File: config.mk
export PLATFORM = asap7
export DESIGN_NAME = traffic_fsm_flat
export DESIGN_NICKNAME = d
export VERILOG_FILES = /design/src/rtl/traffic_fsm_if.sv /design/src/rtl/traffic_fsm.sv /design/src/flat_wrapper.sv
export SDC_FILE = /design/constraint.sdc
export NUM_CORES = 1
export LEC_CHECK = 0
export BUFFER_PORTS_ARGS = -buffer_cell BUFx2_ASAP7_75t_R
export CORE_UTILIZATION = 28
export CORNER = TC
export DETAILED_ROUTE_END_ITERATION = 6
export PLACE_DENSITY = 0.61
export SLEW_MARGIN = 20
export SYNTH_ARGS = -nofsm -noshare
export SYNTH_HDL_FRONTEND = slang
export SYNTH_SLANG_ARGS = --single-unit
File: constraint.sdc
# times in ps, capacitances in fF
create_clock -name clk -period 501 [get_ports clk]
set_clock_uncertainty 10 [all_clocks]
set_input_delay 50.1 -clock clk [delete_from_list [all_inputs] [get_ports clk]]
set_output_delay 50.1 -clock clk [all_outputs]
set_load 0.5 [all_outputs]
File: src/rtl/traffic_fsm_if.sv
// Signal bundle between the traffic light sequencer and its environment
// (countdown timer, time-parameter block, sensors, lamp drivers).
interface traffic_fsm_if;
  logic       reprogram;
  logic       sensor;
  logic       walk_request;
  logic       expired;
  logic       start_timer;
  logic [1:0] interval_sel;
  logic [2:0] main_light;
  logic [2:0] side_light;
  logic       walk_light;

  modport master (
    output reprogram, sensor, walk_request, expired,
    input  start_timer, interval_sel, main_light, side_light, walk_light
  );

  modport slave (
    input  reprogram, sensor, walk_request, expired,
    output start_timer, interval_sel, main_light, side_light, walk_light
  );
endinterface

File: src/rtl/traffic_fsm.sv
// Moore sequencer for main/side street lights and pedestrian walk lamp.
// Pulses start_timer on every state entry and waits for the timer's expired pulse.
module traffic_fsm (
  input logic          clk,
  input logic          reset_global,
  traffic_fsm_if.slave bus
);

  localparam logic [2:0] INIT      = 3'd0;
  localparam logic [2:0] MAIN_GRN1 = 3'd1;
  localparam logic [2:0] MAIN_GRN2 = 3'd2;
  localparam logic [2:0] MAIN_YEL  = 3'd3;
  localparam logic [2:0] WALK      = 3'd4;
  localparam logic [2:0] SIDE_GRN  = 3'd5;
  localparam logic [2:0] SIDE_EXT  = 3'd6;
  localparam logic [2:0] SIDE_YEL  = 3'd7;

  localparam logic [1:0] T_BASE = 2'b00;
  localparam logic [1:0] T_EXT  = 2'b01;
  localparam logic [1:0] T_YEL  = 2'b10;

  localparam logic [2:0] RED    = 3'b100;
  localparam logic [2:0] YELLOW = 3'b010;
  localparam logic [2:0] GREEN  = 3'b001;

  logic [2:0] state;
  logic [2:0] next_state;
  logic       start_q;
  logic       walk_pending;
  logic       grn2_ext;
  logic       take;
  logic       enter;

  // expired is ignored while start_timer is high: the timer is just being loaded.
  always_comb begin
    next_state = state;
    take       = bus.expired && !start_q;
    if (bus.reprogram) begin
      next_state = MAIN_GRN1;
    end else if (state == INIT) begin
      next_state = MAIN_GRN1;
    end else if (take) begin
      case (state)
        MAIN_GRN1: next_state = MAIN_GRN2;
        MAIN_GRN2: next_state = MAIN_YEL;
        MAIN_YEL:  next_state = (walk_pending || bus.walk_request) ? WALK : SIDE_GRN;
        WALK:      next_state = SIDE_GRN;
        SIDE_GRN:  next_state = bus.sensor ? SIDE_EXT : SIDE_YEL;
        SIDE_EXT:  next_state = SIDE_YEL;
        SIDE_YEL:  next_state = MAIN_GRN1;
        default:   next_state = MAIN_GRN1;
      endcase
    end
  end

  // reprogram counts as an entry even when it re-enters MAIN_GRN1 from itself.
  assign enter = bus.reprogram || (next_state != state);

  always_ff @(posedge clk or negedge reset_global) begin
    if (!reset_global) begin
      state        <= INIT;
      start_q      <= 1'b0;
      walk_pending <= 1'b0;
      grn2_ext     <= 1'b0;
    end else begin
      state   <= next_state;
      start_q <= enter;
      if (enter && next_state == MAIN_GRN2)
        grn2_ext <= bus.sensor;
      if (bus.reprogram || (enter && next_state == WALK))
        walk_pending <= 1'b0;
      else if (bus.walk_request && state != WALK)
        walk_pending <= 1'b1;
    end
  end

  assign bus.start_timer = start_q;

  always_comb begin
    bus.interval_sel = T_BASE;
    bus.main_light   = RED;
    bus.side_light   = RED;
    bus.walk_light   = 1'b0;
    case (state)
      MAIN_GRN1: begin
        bus.main_light = GREEN;
      end
      MAIN_GRN2: begin
        bus.interval_sel = grn2_ext ? T_EXT : T_BASE;
        bus.main_light   = GREEN;
      end
      MAIN_YEL: begin
        bus.interval_sel = T_YEL;
        bus.main_light   = YELLOW;
      end
      WALK: begin
        bus.interval_sel = T_EXT;
        bus.walk_light   = 1'b1;
      end
      SIDE_GRN: begin
        bus.side_light = GREEN;
      end
      SIDE_EXT: begin
        bus.interval_sel = T_EXT;
        bus.side_light   = GREEN;
      end
      SIDE_YEL: begin
        bus.interval_sel = T_YEL;
        bus.side_light   = YELLOW;
      end
      default: begin
        bus.interval_sel = T_BASE;
      end
    endcase
  end

endmodule

File: src/flat_wrapper.sv
// flat-port wrapper written by rule: the top's interface ports become plain ports
module traffic_fsm_flat 
  (clk, reset_global, bus_reprogram, bus_sensor, bus_walk_request, bus_expired, bus_start_timer, bus_interval_sel, bus_main_light, bus_side_light, bus_walk_light);
  traffic_fsm_if bus_i ();
  input logic clk;
  input logic reset_global;
  input wire logic [$bits(bus_i.reprogram)-1:0] bus_reprogram;
  input wire logic [$bits(bus_i.sensor)-1:0] bus_sensor;
  input wire logic [$bits(bus_i.walk_request)-1:0] bus_walk_request;
  input wire logic [$bits(bus_i.expired)-1:0] bus_expired;
  output wire logic [$bits(bus_i.start_timer)-1:0] bus_start_timer;
  output wire logic [$bits(bus_i.interval_sel)-1:0] bus_interval_sel;
  output wire logic [$bits(bus_i.main_light)-1:0] bus_main_light;
  output wire logic [$bits(bus_i.side_light)-1:0] bus_side_light;
  output wire logic [$bits(bus_i.walk_light)-1:0] bus_walk_light;
  assign bus_i.reprogram = bus_reprogram;
  assign bus_i.sensor = bus_sensor;
  assign bus_i.walk_request = bus_walk_request;
  assign bus_i.expired = bus_expired;
  assign bus_start_timer = bus_i.start_timer;
  assign bus_interval_sel = bus_i.interval_sel;
  assign bus_main_light = bus_i.main_light;
  assign bus_side_light = bus_i.side_light;
  assign bus_walk_light = bus_i.walk_light;
  traffic_fsm u_core (.clk(clk), .reset_global(reset_global), .bus(bus_i));
endmodule
After elaboration in Yosys (flattened, before gate mapping). Index checks and enable logic that the tools add are counted.

Bits in registers: 6. Output and inout port bits: 10. Word-level logic and storage cells: 42.

Equal/unequal tests: 11. Muxes and demuxes: 13. Reduce and logical (&&, ||, !) cells: 14.

Operators by type and width (number): $pmux 3 s6 (1); $eq 3x3->1 const B (5); $pmux 3 s2 (2); $eq 3x2->1 const B (3); $mux 3 (3); $reduce_or 2->1 (4); $mux 1 (6); $pmux 2 s3 (1); $logic_and 1x1->1 (4); $eq 3x1->1 const B (1); $logic_not 3->1 (1); $logic_or 1x1->1 (3); $ne 3x3->1 (1); $ne 3x3->1 const B (1); $reduce_bool 2->1 (1); $logic_not 1->1 (1).

Depth between registers and ports, before layout. Gate-level depths: netlist of run 1.

Depth after elaboration: 11. Gate-level depth with buffers: 5. Depth with buffers taken out: 4.

Worst setup path before layout of run 1. Ideal clock, no wire load.

Path type: reg-to-reg. From: register u_core.state[2]. To: register u_core.grn2_ext. Path buffers: 0. Data required time: 483.0 ps. Stages on the path, launching flop included: 5. Data arrival time: 198.0 ps. Path slack: 285.0 ps. Cells stage by stage: DFFASRHQNx1 -> XOR2x2 -> OR4x1 -> OR3x1 -> AND2x2.

Cells in the longest elaborated chain, start to end: 8. Elaborated cells between the ends (all ways): 15. Classes of those cells: 8 x eq/ne; 4 x mux; 3 x reduce/logical.

RTL lines: start, declared (line traffic_fsm.sv:26) `logic [2:0] state;`; start signal, assigned (line traffic_fsm.sv:66) `state <= next_state;`; $eq 3x3->1, or another cell as far along (line traffic_fsm.sv:43) `case (state)`; $pmux 3 s6 (line traffic_fsm.sv:43); $mux 3 (line traffic_fsm.sv:42) `end else if (take) begin`; $mux 3 (line traffic_fsm.sv:40) `end else if (state == INIT) begin`; $mux 3 (line traffic_fsm.sv:38) `if (bus.reprogram) begin`; $ne 3x3->1 (line traffic_fsm.sv:57) `assign enter = bus.reprogram || (next_state != state);`; $logic_or 1x1->1 (line traffic_fsm.sv:57); $logic_and 1x1->1 * (line traffic_fsm.sv:68) `if (enter && next_state == MAIN_GRN2)`; end signal, assigned (line traffic_fsm.sv:69) `grn2_ext <= bus.sensor;`; end, declared (line traffic_fsm.sv:30) `logic grn2_ext;`.

Every way passes the cells marked *; elsewhere a longest branch is shown, timed or not. A chain may end at the register's enable or synchronous reset.

Worst setup path in the final report of run 1.
From: register u_core.state[1]. To: output bus_walk_light.

Cells in the longest elaborated chain, start to end: 2.

RTL lines: $eq 3x3->1 (line traffic_fsm.sv:84) `case (state)`; $mux 1 (line traffic_fsm.sv:84); end, declared (line flat_wrapper.sv:15) `output wire logic [$bits(bus_i.walk_light)-1:0] bus_walk_light;`.

No other way between the ends.

==> results of run 1 <==
-- logic make-up (layout without fill, tap and decap cells) --
| logic type | Yosys count | in the layout | synth area share |
|---|---|---|---|
| AOI/OAI and AO/OA | 12 | 12 | 0.210 |
| xor gates and xnor gates | 3 | 3 | 0.0738 |
| buffers and inverters | 9 | 25 | 0.107 |
| and+or+nand+nor | 18 | 18 | 0.253 |
| other | 1 | 6 | 0.00671 |
| DFF | 6 | 6 | 0.349 |
-- layout make-up --
class                   count  share of cell area
multi-input cells          33               0.403
flip-flops and latches      6               0.262
repair buffers             16               0.134
well taps                  34               0.114
inverters                   6              0.0303
tie cells                   6              0.0303
clock buffers               3              0.0252
-- sequential cells by signal, summed over array words and instances, names as in the netlist --
signal                  count
u_core.grn2_ext             1
u_core.walk_pending         1
u_core.bus.start_timer      1
u_core.state                3
-- per-layer routing --
layer  global-route usage  share of wire
M2                 0.0908           0.43
M3                 0.0549           0.36
M4                 0.0238           0.15
M5                 0.0185          0.048
M6                      0              0
M7                      0              0
-- through the flow --
stage               hold slack [ps]  instances  setup slack (ps)   util  area (um2)
finish                         12.9        104               209  0.398        8.68
global route                   12.3        104               202  0.398        8.68
CTS                            13.0        104               209  0.398        8.68
detailed placement             38.5        100               243  0.384        8.38
global placement               38.4        100               245  0.384        8.38
floorplan                      18.9         54               285      -        6.74
-- worst max-delay path, delay by kind of cell (launching register included) --
kind | cells | cell delay, ps
simple gates | 2 | 68
buf+inv | 1 | 24
flops | 1 | 103
-- cell usage after synthesis --
cell type / n
AO21x2: 2
AO221x1: 1
AOI21x1: 2
AND3x1: 1
INVx1: 6
DFFASRHQNx1: 6
XOR2x2: 1
AO21x1: 1
AND2x2: 2
NOR2x2: 1
NAND2x1: 3
BUFx6f: 3
AO221x2: 1
TIEHIx1: 1
XNOR2x2: 2
OR4x1: 1
OAI21x1: 2
OA21x2: 3
OR3x1: 4
NOR2x1: 6
-- worst max path at each step --
stage	to	depth (start not counted)	slack, ps	from
after floorplan	u_core.grn2_ext	4	285	u_core.state[2]
after global placement	u_core.grn2_ext	4	245	u_core.state[2]
after detailed placement	u_core.grn2_ext	4	243	u_core.state[2]
after CTS	bus_walk_light	3	209	u_core.state[1]
after global routing	bus_walk_light	3	202	u_core.state[1]
final	bus_walk_light	3	209	u_core.state[1]
-- report_power, final --
part           leakage (nW)  internal [mW]  switching (mW)  total (mW)
sequential             1.05         0.0130         0.00258      0.0156
combinational          4.96        0.00568         0.00422     0.00990
clock                 0.205        0.00609         0.00539      0.0115
total                  6.21         0.0248          0.0122      0.0370
==> results.py, run 1 <==
metrics = {
    "synth": {
        "synth.ff_latch_count": 6,
        "synthCells": 49,
        "synth_top_area_frac": 0.349,
        "yosysTopAreaCell": "DFFASRHQNx1",
        "netlist_area_um2": 6.52,
        "postSynthAreaPerCell_um2": 0.133,
        "synthDistinctLibCells": 20,
        "synth_area_leaders": "DFFASRHQNx1, NOR2x1, BUFx6f",
        "yosysWarningCount": 1,
        "ys_seq_area_frac": 0.349,
    },
    "worst_setup_path": {
        "crit_slowest_cell": "DFFASRHQNx1",
        "reg2reg_depth": 4,
        "rrSetupSlack_ps": 242,
        "cpPeakStageDelay_ps": 103,
        "startpoint_type": "register",
        "reg2reg_to": "u_core.grn2_ext",
        "path_max_fanout": 12,
        "critPathKind": "reg -> out",
        "endpoint_kind": "output pin",
        "required_ps": 441,
        "crit_arrival_ps": 232,
        "worstReg2RegStart": "u_core.state[2]",
        "cp_cell_sequence": "NAND2x1, NOR2x1, BUFx2",
    },
    "power": {
        "power.total_uw": 37.0,
        "p_per_area_mw_per_mm2": 4260,
        "ir_drop_uv": 1030,
        "cellLeakagePower_nw": 6.21,
    },
    "cts": {
        "hold_buffers": 1,
        "cts_max_path_buffers": 2,
        "clock_latency_ps": 36,
        "path_clk_slew_ps": 14,
        "cts.sinks": 6,
        "cts_tree": "built",
        "postCtsSetupBuffers": 0,
        "root_buffer": "BUFx2",
        "cts_resized": 0,
        "cts_htree_levels": 1,
        "cts_buffers": 3,
    },
    "global_routing": {
        "track_usage": 0.0374,
        "gr-total-overflow": 0,
        "grt_max_degree": 14,
        "first_global_vias": 466,
        "grt_pass1_wl_um": 205,
    },
    "timing": {
        "tightest_slew_ps": 114,
        "fin_crit_sh": 0.584,
        "min_period_ps": 292,
        "slew_headroom": 0.643,
        "hold_viol_final": 0,
        "clock.fmax_mhz": 3420,
        "setup_violations": 0,
        "final.setup.tns_ps": 0,
        "finalMaxSlewViolations": 0,
        "rsz0062_at_grt": "no",
    },
    "placed_design": {
        "dp_hpwl_um": 99.1,
        "port-buffer-count": 15,
        "gp_congestion": 0.478,
    },
    "routing": {
        "first_iter_violations": 20,
        "wl_m2_um": 53,
        "first_pass_iters": 2,
        "wl_m4_um": 19,
        "wire_per_inst_um": 1.19,
        "wl_um": 124,
        "vias_per_cell": 4.76,
        "num_vias": 495,
        "drc": 0,
        "dr_wl_m3_um": 45,
        "ant_nets": 0,
    },
    "layout": {
        "drive_gt1_frac": 0.443,
        "nets": 78,
        "area_growth_syn_to_layout_pct": 33.1,
        "num_antenna_cells": 0,
        "fillers": 125,
        "seq_area_um2": 2.27,
        "final_cell_mix": "BUFx2, NOR2x1, INVx1, DFFASRHQNx1, TIEHIx1",
        "multi_input_comb_area_um2": 3.50,
        "layout_commonest_cell": "BUFx2",
    },
    "die": {
        "start_util": 0.299,
        "core_area_um2": 21.8,
        "rows": 17,
        "die_h_um": 6.82,
        "ios": 16,
        "die-area_um2": 46.6,
        "fp.dieW_um": 6.82,
    },
    "min_path": {
        "hp-class": "in -> async",
    },
    "flow_run": {
        "cap_violations": 0,
    },
    "status": {
        "status": "finished clean",
    },
}
(Power assumes the default switching activity.)
==> inputs of run 2 (changes only) <==
- clock period: 501 -> 300 ps (I/O delays scaled with it)
==> run 2 against run 1 <==
Flip-flop and latch count is the same. Global-route usage fell by 0.097 points. Clock-buffer cell count unchanged. Routed wire length shrank 1.6%. Critical path type unchanged. Combinational power increased by 87%. Total power is 67% higher. Non-clock buffer count up 3.
==> results.py, run 2 (same netlist as run 1, synthesis figures left out) <==
metrics = {
    "die": {
        "die-area_um2": 46.6,
        "die_h_um": 6.82,
        "rows": 17,
        "start_util": 0.299,
        "ios": 16,
        "core_area_um2": 21.8,
        "fp.dieW_um": 6.82,
    },
    "layout": {
        "drive_gt1_frac": 0.466,
        "area_growth_syn_to_layout_pct": 36.9,
        "largest_reg_flops": 3,
        "layout_commonest_cell": "BUFx2",
        "instances_no_fill": 107,
        "fillers": 115,
        "num_antenna_cells": 0,
        "largest-register": "u_core.state",
        "multi_input_comb_area_um2": 3.50,
        "seq_area_um2": 2.27,
        "final_cell_mix": "BUFx2, NOR2x1, INVx1, DFFASRHQNx1, TIEHIx1",
        "nets": 81,
    },
    "global_routing": {
        "grt_max_degree": 13,
        "gr-total-overflow": 0,
        "grt_pass1_wl_um": 205,
        "track_usage": 0.0364,
        "first_global_vias": 480,
    },
    "power": {
        "p_per_area_mw_per_mm2": 6910,
        "cellLeakagePower_nw": 6.63,
        "ir_drop_uv": 1380,
    },
    "timing": {
        "fin_crit_sh": 0.877,
        "slew_headroom": 0.730,
        "final.setup.tns_ps": 0,
        "rsz0062_at_grt": "no",
        "tightest_slew_ps": 86.2,
        "hold_viol_final": 0,
        "min_period_ps": 263,
        "setup_violations": 0,
        "clock.fmax_mhz": 3800,
        "finalMaxSlewViolations": 0,
    },
    "routing": {
        "num_vias": 491,
        "wl_m2_um": 49,
        "dr_wl_m3_um": 49,
        "wl_um": 122,
        "first_pass_iters": 2,
        "ant_nets": 0,
        "vias_per_cell": 4.59,
        "wl_m4_um": 17,
        "drc": 0,
        "first_iter_violations": 11,
        "highest_layer": "M5",
        "wire_per_inst_um": 1.14,
    },
    "cts": {
        "root_buffer": "BUFx2",
        "cts_htree_levels": 1,
        "path_clk_slew_ps": 12,
        "cts_max_path_buffers": 2,
        "cts_tree": "built",
        "clock_latency_ps": 36,
        "cts_resized": 0,
        "postCtsSetupBuffers": 0,
        "hold_buffers": 2,
        "cts.sinks": 6,
        "cts_buffers": 3,
    },
    "worst_setup_path": {
        "cpPeakStageDelay_ps": 81,
        "critPathKind": "reg -> out",
        "worst-path-buf-inv": 2,
        "crit_slowest_cell": "DFFASRHQNx1",
        "required_ps": 260,
        "endpoint_kind": "output pin",
        "path_delay_family": "flip-flops",
        "crit_arrival_ps": 223,
        "cp_cell_sequence": "BUFx3, XNOR2x2, NOR2x1, BUFx2",
        "startpoint_type": "register",
        "rrSetupSlack_ps": 58,
        "path_max_fanout": 7,
    },
    "placed_design": {
        "gp_congestion": 0.467,
        "port-buffer-count": 15,
        "dp_hpwl_um": 97,
        "dp.cells": 102,
    },
    "min_path": {
        "hp-class": "in -> reg",
    },
    "flow_run": {
        "cap_violations": 0,
    },
    "status": {
        "status": "finished clean",
    },
}
## run 2: cell count changes in the layout (fill, tap and decap cells not counted), sizes merged
| cell | before | now |
|---|---|---|
| BUF | 19 | 22 |
## run 2: final timing paths
kind | cells past startpoint | startpoint | endpoint
min reg2reg | 2 | u_core.grn2_ext | u_core.grn2_ext
min in group asynchronous | 3 | reset_global | u_core.state[1]
max | 4 | u_core.state[1] | bus_main_light[0]
max in group asynchronous | 3 | reset_global | u_core.state[2]
min | 2 | bus_reprogram | u_core.state[2]
max reg2reg | 5 | u_core.state[1] | u_core.state[2]
## run 2: through the flow
stage | worst slack (ps) | hold slack, ps | util | power, mW | instance area [um2]
6_report | 36.8 | 6.31 | 0.409 | 0.0617 | 8.92
5_1_grt | 25.9 | 5.03 | 0.409 | 0.0642 | 8.92
4_1_cts | 35.8 | 5.30 | 0.409 | 0.0621 | 8.92
3_5_place_dp | 60.4 | 18.4 | 0.392 | 0.0433 | 8.56
3_3_place_gp | 62.2 | 17.9 | 0.392 | 0.0434 | 8.56
2_1_floorplan | 84.0 | -1.16 | - | 0.0385 | 6.74
## run 2: where the power goes
part | internal (mW) | leakage, nW | switching, mW
logic | 0.0101 | 5.38 | 0.00837
registers | 0.0217 | 1.05 | 0.00318
clock network | 0.0101 | 0.205 | 0.00821
## run 2: final cells by class
class / instances / area share
Tap cell: 34 / 0.111
Clock buffer: 3 / 0.0245
Timing Repair Buffer: 19 / 0.158
Multi-Input combinational cell: 33 / 0.392
Sequential cell: 6 / 0.255
Tie cell: 6 / 0.0294
Inverter: 6 / 0.0294
## run 2: metal layers
layer | vias to the layer above | global-route usage
M1 | 202 | -
M4 | 8 | 0.0162
M6 | 0 | 0
M2 | 257 | 0.0833
M7 | - | 0
M5 | 0 | 0.0254
M3 | 24 | 0.0578
==> inputs of run 3 (changes only) <==
- CELL_PAD_IN_SITES_DETAIL_PLACEMENT: not set -> 0
- CELL_PAD_IN_SITES_GLOBAL_PLACEMENT: not set -> 1
- GPL_TIMING_DRIVEN: not set -> 0
- PLACE_DENSITY: 0.61 -> 0.72
==> run 3 against run 2 <==
Total power rose by 1.0%. Routed wire length up 2.5%. Hold slack got worse by 1.2 ps. Combinational power grew 9%. First-iteration DRC count shrank 27%. Clock power shrank 2%. Core utilization increased by 1.2 points. Register-to-register slack improved by 17 ps. Fmax increased by 4.6%. Non-clock buffer count up 1. Sequential power decreased by 2%.
==> results.py, run 3 (same netlist as run 1, synthesis figures left out) <==
metrics = {
    "layout": {
        "instances_no_fill": 108,
        "num_antenna_cells": 0,
        "fillers": 134,
        "largest-register": "u_core.state",
        "final_cell_mix": "BUFx2, NOR2x1, INVx1, DFFASRHQNx1, TIEHIx1",
        "stdcell_area_um2": 9.19,
        "utilization": 0.421,
        "area_growth_syn_to_layout_pct": 40.9,
        "drive_gt1_frac": 0.473,
        "layout_commonest_cell": "BUFx2",
        "largest_reg_flops": 3,
        "nets": 82,
    },
    "timing": {
        "min_period_ps": 252,
        "setup_violations": 0,
        "hold-worst-slack_ps": 5.09,
        "rsz0062_at_grt": "no",
        "clock.fmax_mhz": 3970,
        "fin_crit_sh": 0.839,
        "hold_viol_final": 0,
        "final.setup.tns_ps": 0,
        "tightest_slew_ps": 56.4,
        "fin_ws_ps": 48.3,
        "finalMaxSlewViolations": 0,
        "slew_headroom": 0.824,
    },
    "cts": {
        "clock_latency_ps": 36,
        "cts_tree": "built",
        "cts_buffers": 3,
        "cts_htree_levels": 1,
        "path_clk_slew_ps": 11,
        "cts_max_path_buffers": 2,
        "postCtsSetupBuffers": 0,
        "root_buffer": "BUFx2",
        "cts.sinks": 6,
    },
    "routing": {
        "drc": 0,
        "vias_per_cell": 4.60,
        "wire_per_inst_um": 1.16,
        "ant_nets": 0,
        "first_iter_violations": 8,
        "wl_um": 125,
        "num_vias": 497,
        "first_pass_iters": 2,
    },
    "placed_design": {
        "dp_hpwl_um": 99.5,
        "dp.cells": 103,
        "port-buffer-count": 15,
        "place_area_um2": 8.82,
        "gp_congestion": 0.472,
        "dp_slack_ps": 73.6,
    },
    "power": {
        "cellLeakagePower_nw": 7.33,
        "p_clk_frac": 0.287,
        "combPwrFrac": 0.322,
        "power.total_uw": 62.3,
        "p_sw_frac": 0.314,
        "p_per_area_mw_per_mm2": 6790,
        "switching_power_uw": 19.5,
        "seq_power_share": 0.391,
        "ir_drop_uv": 1930,
        "p_int_uw": 42.8,
    },
    "die": {
        "ios": 16,
        "fp.dieW_um": 6.82,
        "rows": 17,
        "die-area_um2": 46.6,
        "core_area_um2": 21.8,
        "start_util": 0.299,
        "die_h_um": 6.82,
    },
    "global_routing": {
        "grt_max_degree": 11,
        "first_global_vias": 488,
        "track_usage": 0.0371,
        "gr-total-overflow": 0,
        "grt_pass1_wl_um": 205,
    },
    "worst_setup_path": {
        "endpoint_kind": "output pin",
        "crit_arrival_ps": 212,
        "critPathKind": "reg -> out",
        "path_max_fanout": 10,
        "required_ps": 260,
        "startpoint_type": "register",
    },
    "flow_run": {
        "cap_violations": 0,
    },
    "status": {
        "status": "finished clean",
    },
    "min_path": {
        "hp-class": "in -> reg",
    },
}
[run 3: changes by cell type in the layout (fill, tap and decap cells not counted)]
cell | before | now
BUFx3 | 2 | 0
BUFx6f | 0 | 3
[run 3: layout make-up]
cell class / count / area [um2] / area share
timing repair buffer: 17 / 1.24 / 0.135
clock buffer: 3 / 0.219 / 0.0238
inverter: 6 / 0.262 / 0.0286
tap: 34 / 0.991 / 0.108
tie: 6 / 0.262 / 0.0286
sequential: 6 / 2.27 / 0.248
buffer: 3 / 0.437 / 0.0476
multi-input combinational: 33 / 3.50 / 0.381
[run 3: final timing paths]
path | cells after the start | endpoint | slack [ps] | startpoint
worst max-delay path | 4 | bus_main_light[0] | 48 | u_core.state[1]
worst min-delay path | 2 | u_core.state[2] | 5 | bus_reprogram
worst max register to register | 4 | u_core.grn2_ext | 75 | u_core.state[2]
worst min register to register | 2 | u_core.grn2_ext | 63 | u_core.grn2_ext
max in group asynchronous | 3 | u_core.bus.start_timer | 256 | reset_global
min in group asynchronous | 3 | u_core.state[0] | 9 | reset_global
[run 3: routing by layer]
| layer | wire, um | track usage | share of wire |
|---|---|---|---|
| M7 | 0 | 0 | 0 |
| M6 | 0 | 0 | 0 |
| M5 | 5 | 0.0156 | 0.040 |
| M4 | 17 | 0.0315 | 0.14 |
| M3 | 49 | 0.0592 | 0.39 |
| M2 | 53 | 0.0798 | 0.42 |
[run 3: repair_timing]
action	4_1_cts	5_1_grt
hold buffers	2	0
hold endpoints to repair	6	0
gates resized for setup	0	0
[run 3: worst max-delay path, cell delays in order (launching register included)]
cell and delay (ps):
DFFASRHQNx1 75, BUFx6f 32, XNOR2x2 40, NOR2x1 11
BUFx2 18
[run 3: power by group through the flow]
stage	registers (mW)	clock network [mW]	logic (mW)
after detailed placement	0.0248	0	0.0198
final	0.0243	0.0179	0.0201
after floorplan	0.0244	0	0.0141
after global routing	0.0246	0.0193	0.0213
after CTS	0.0245	0.0180	0.0203
after global placement	0.0247	0	0.0197
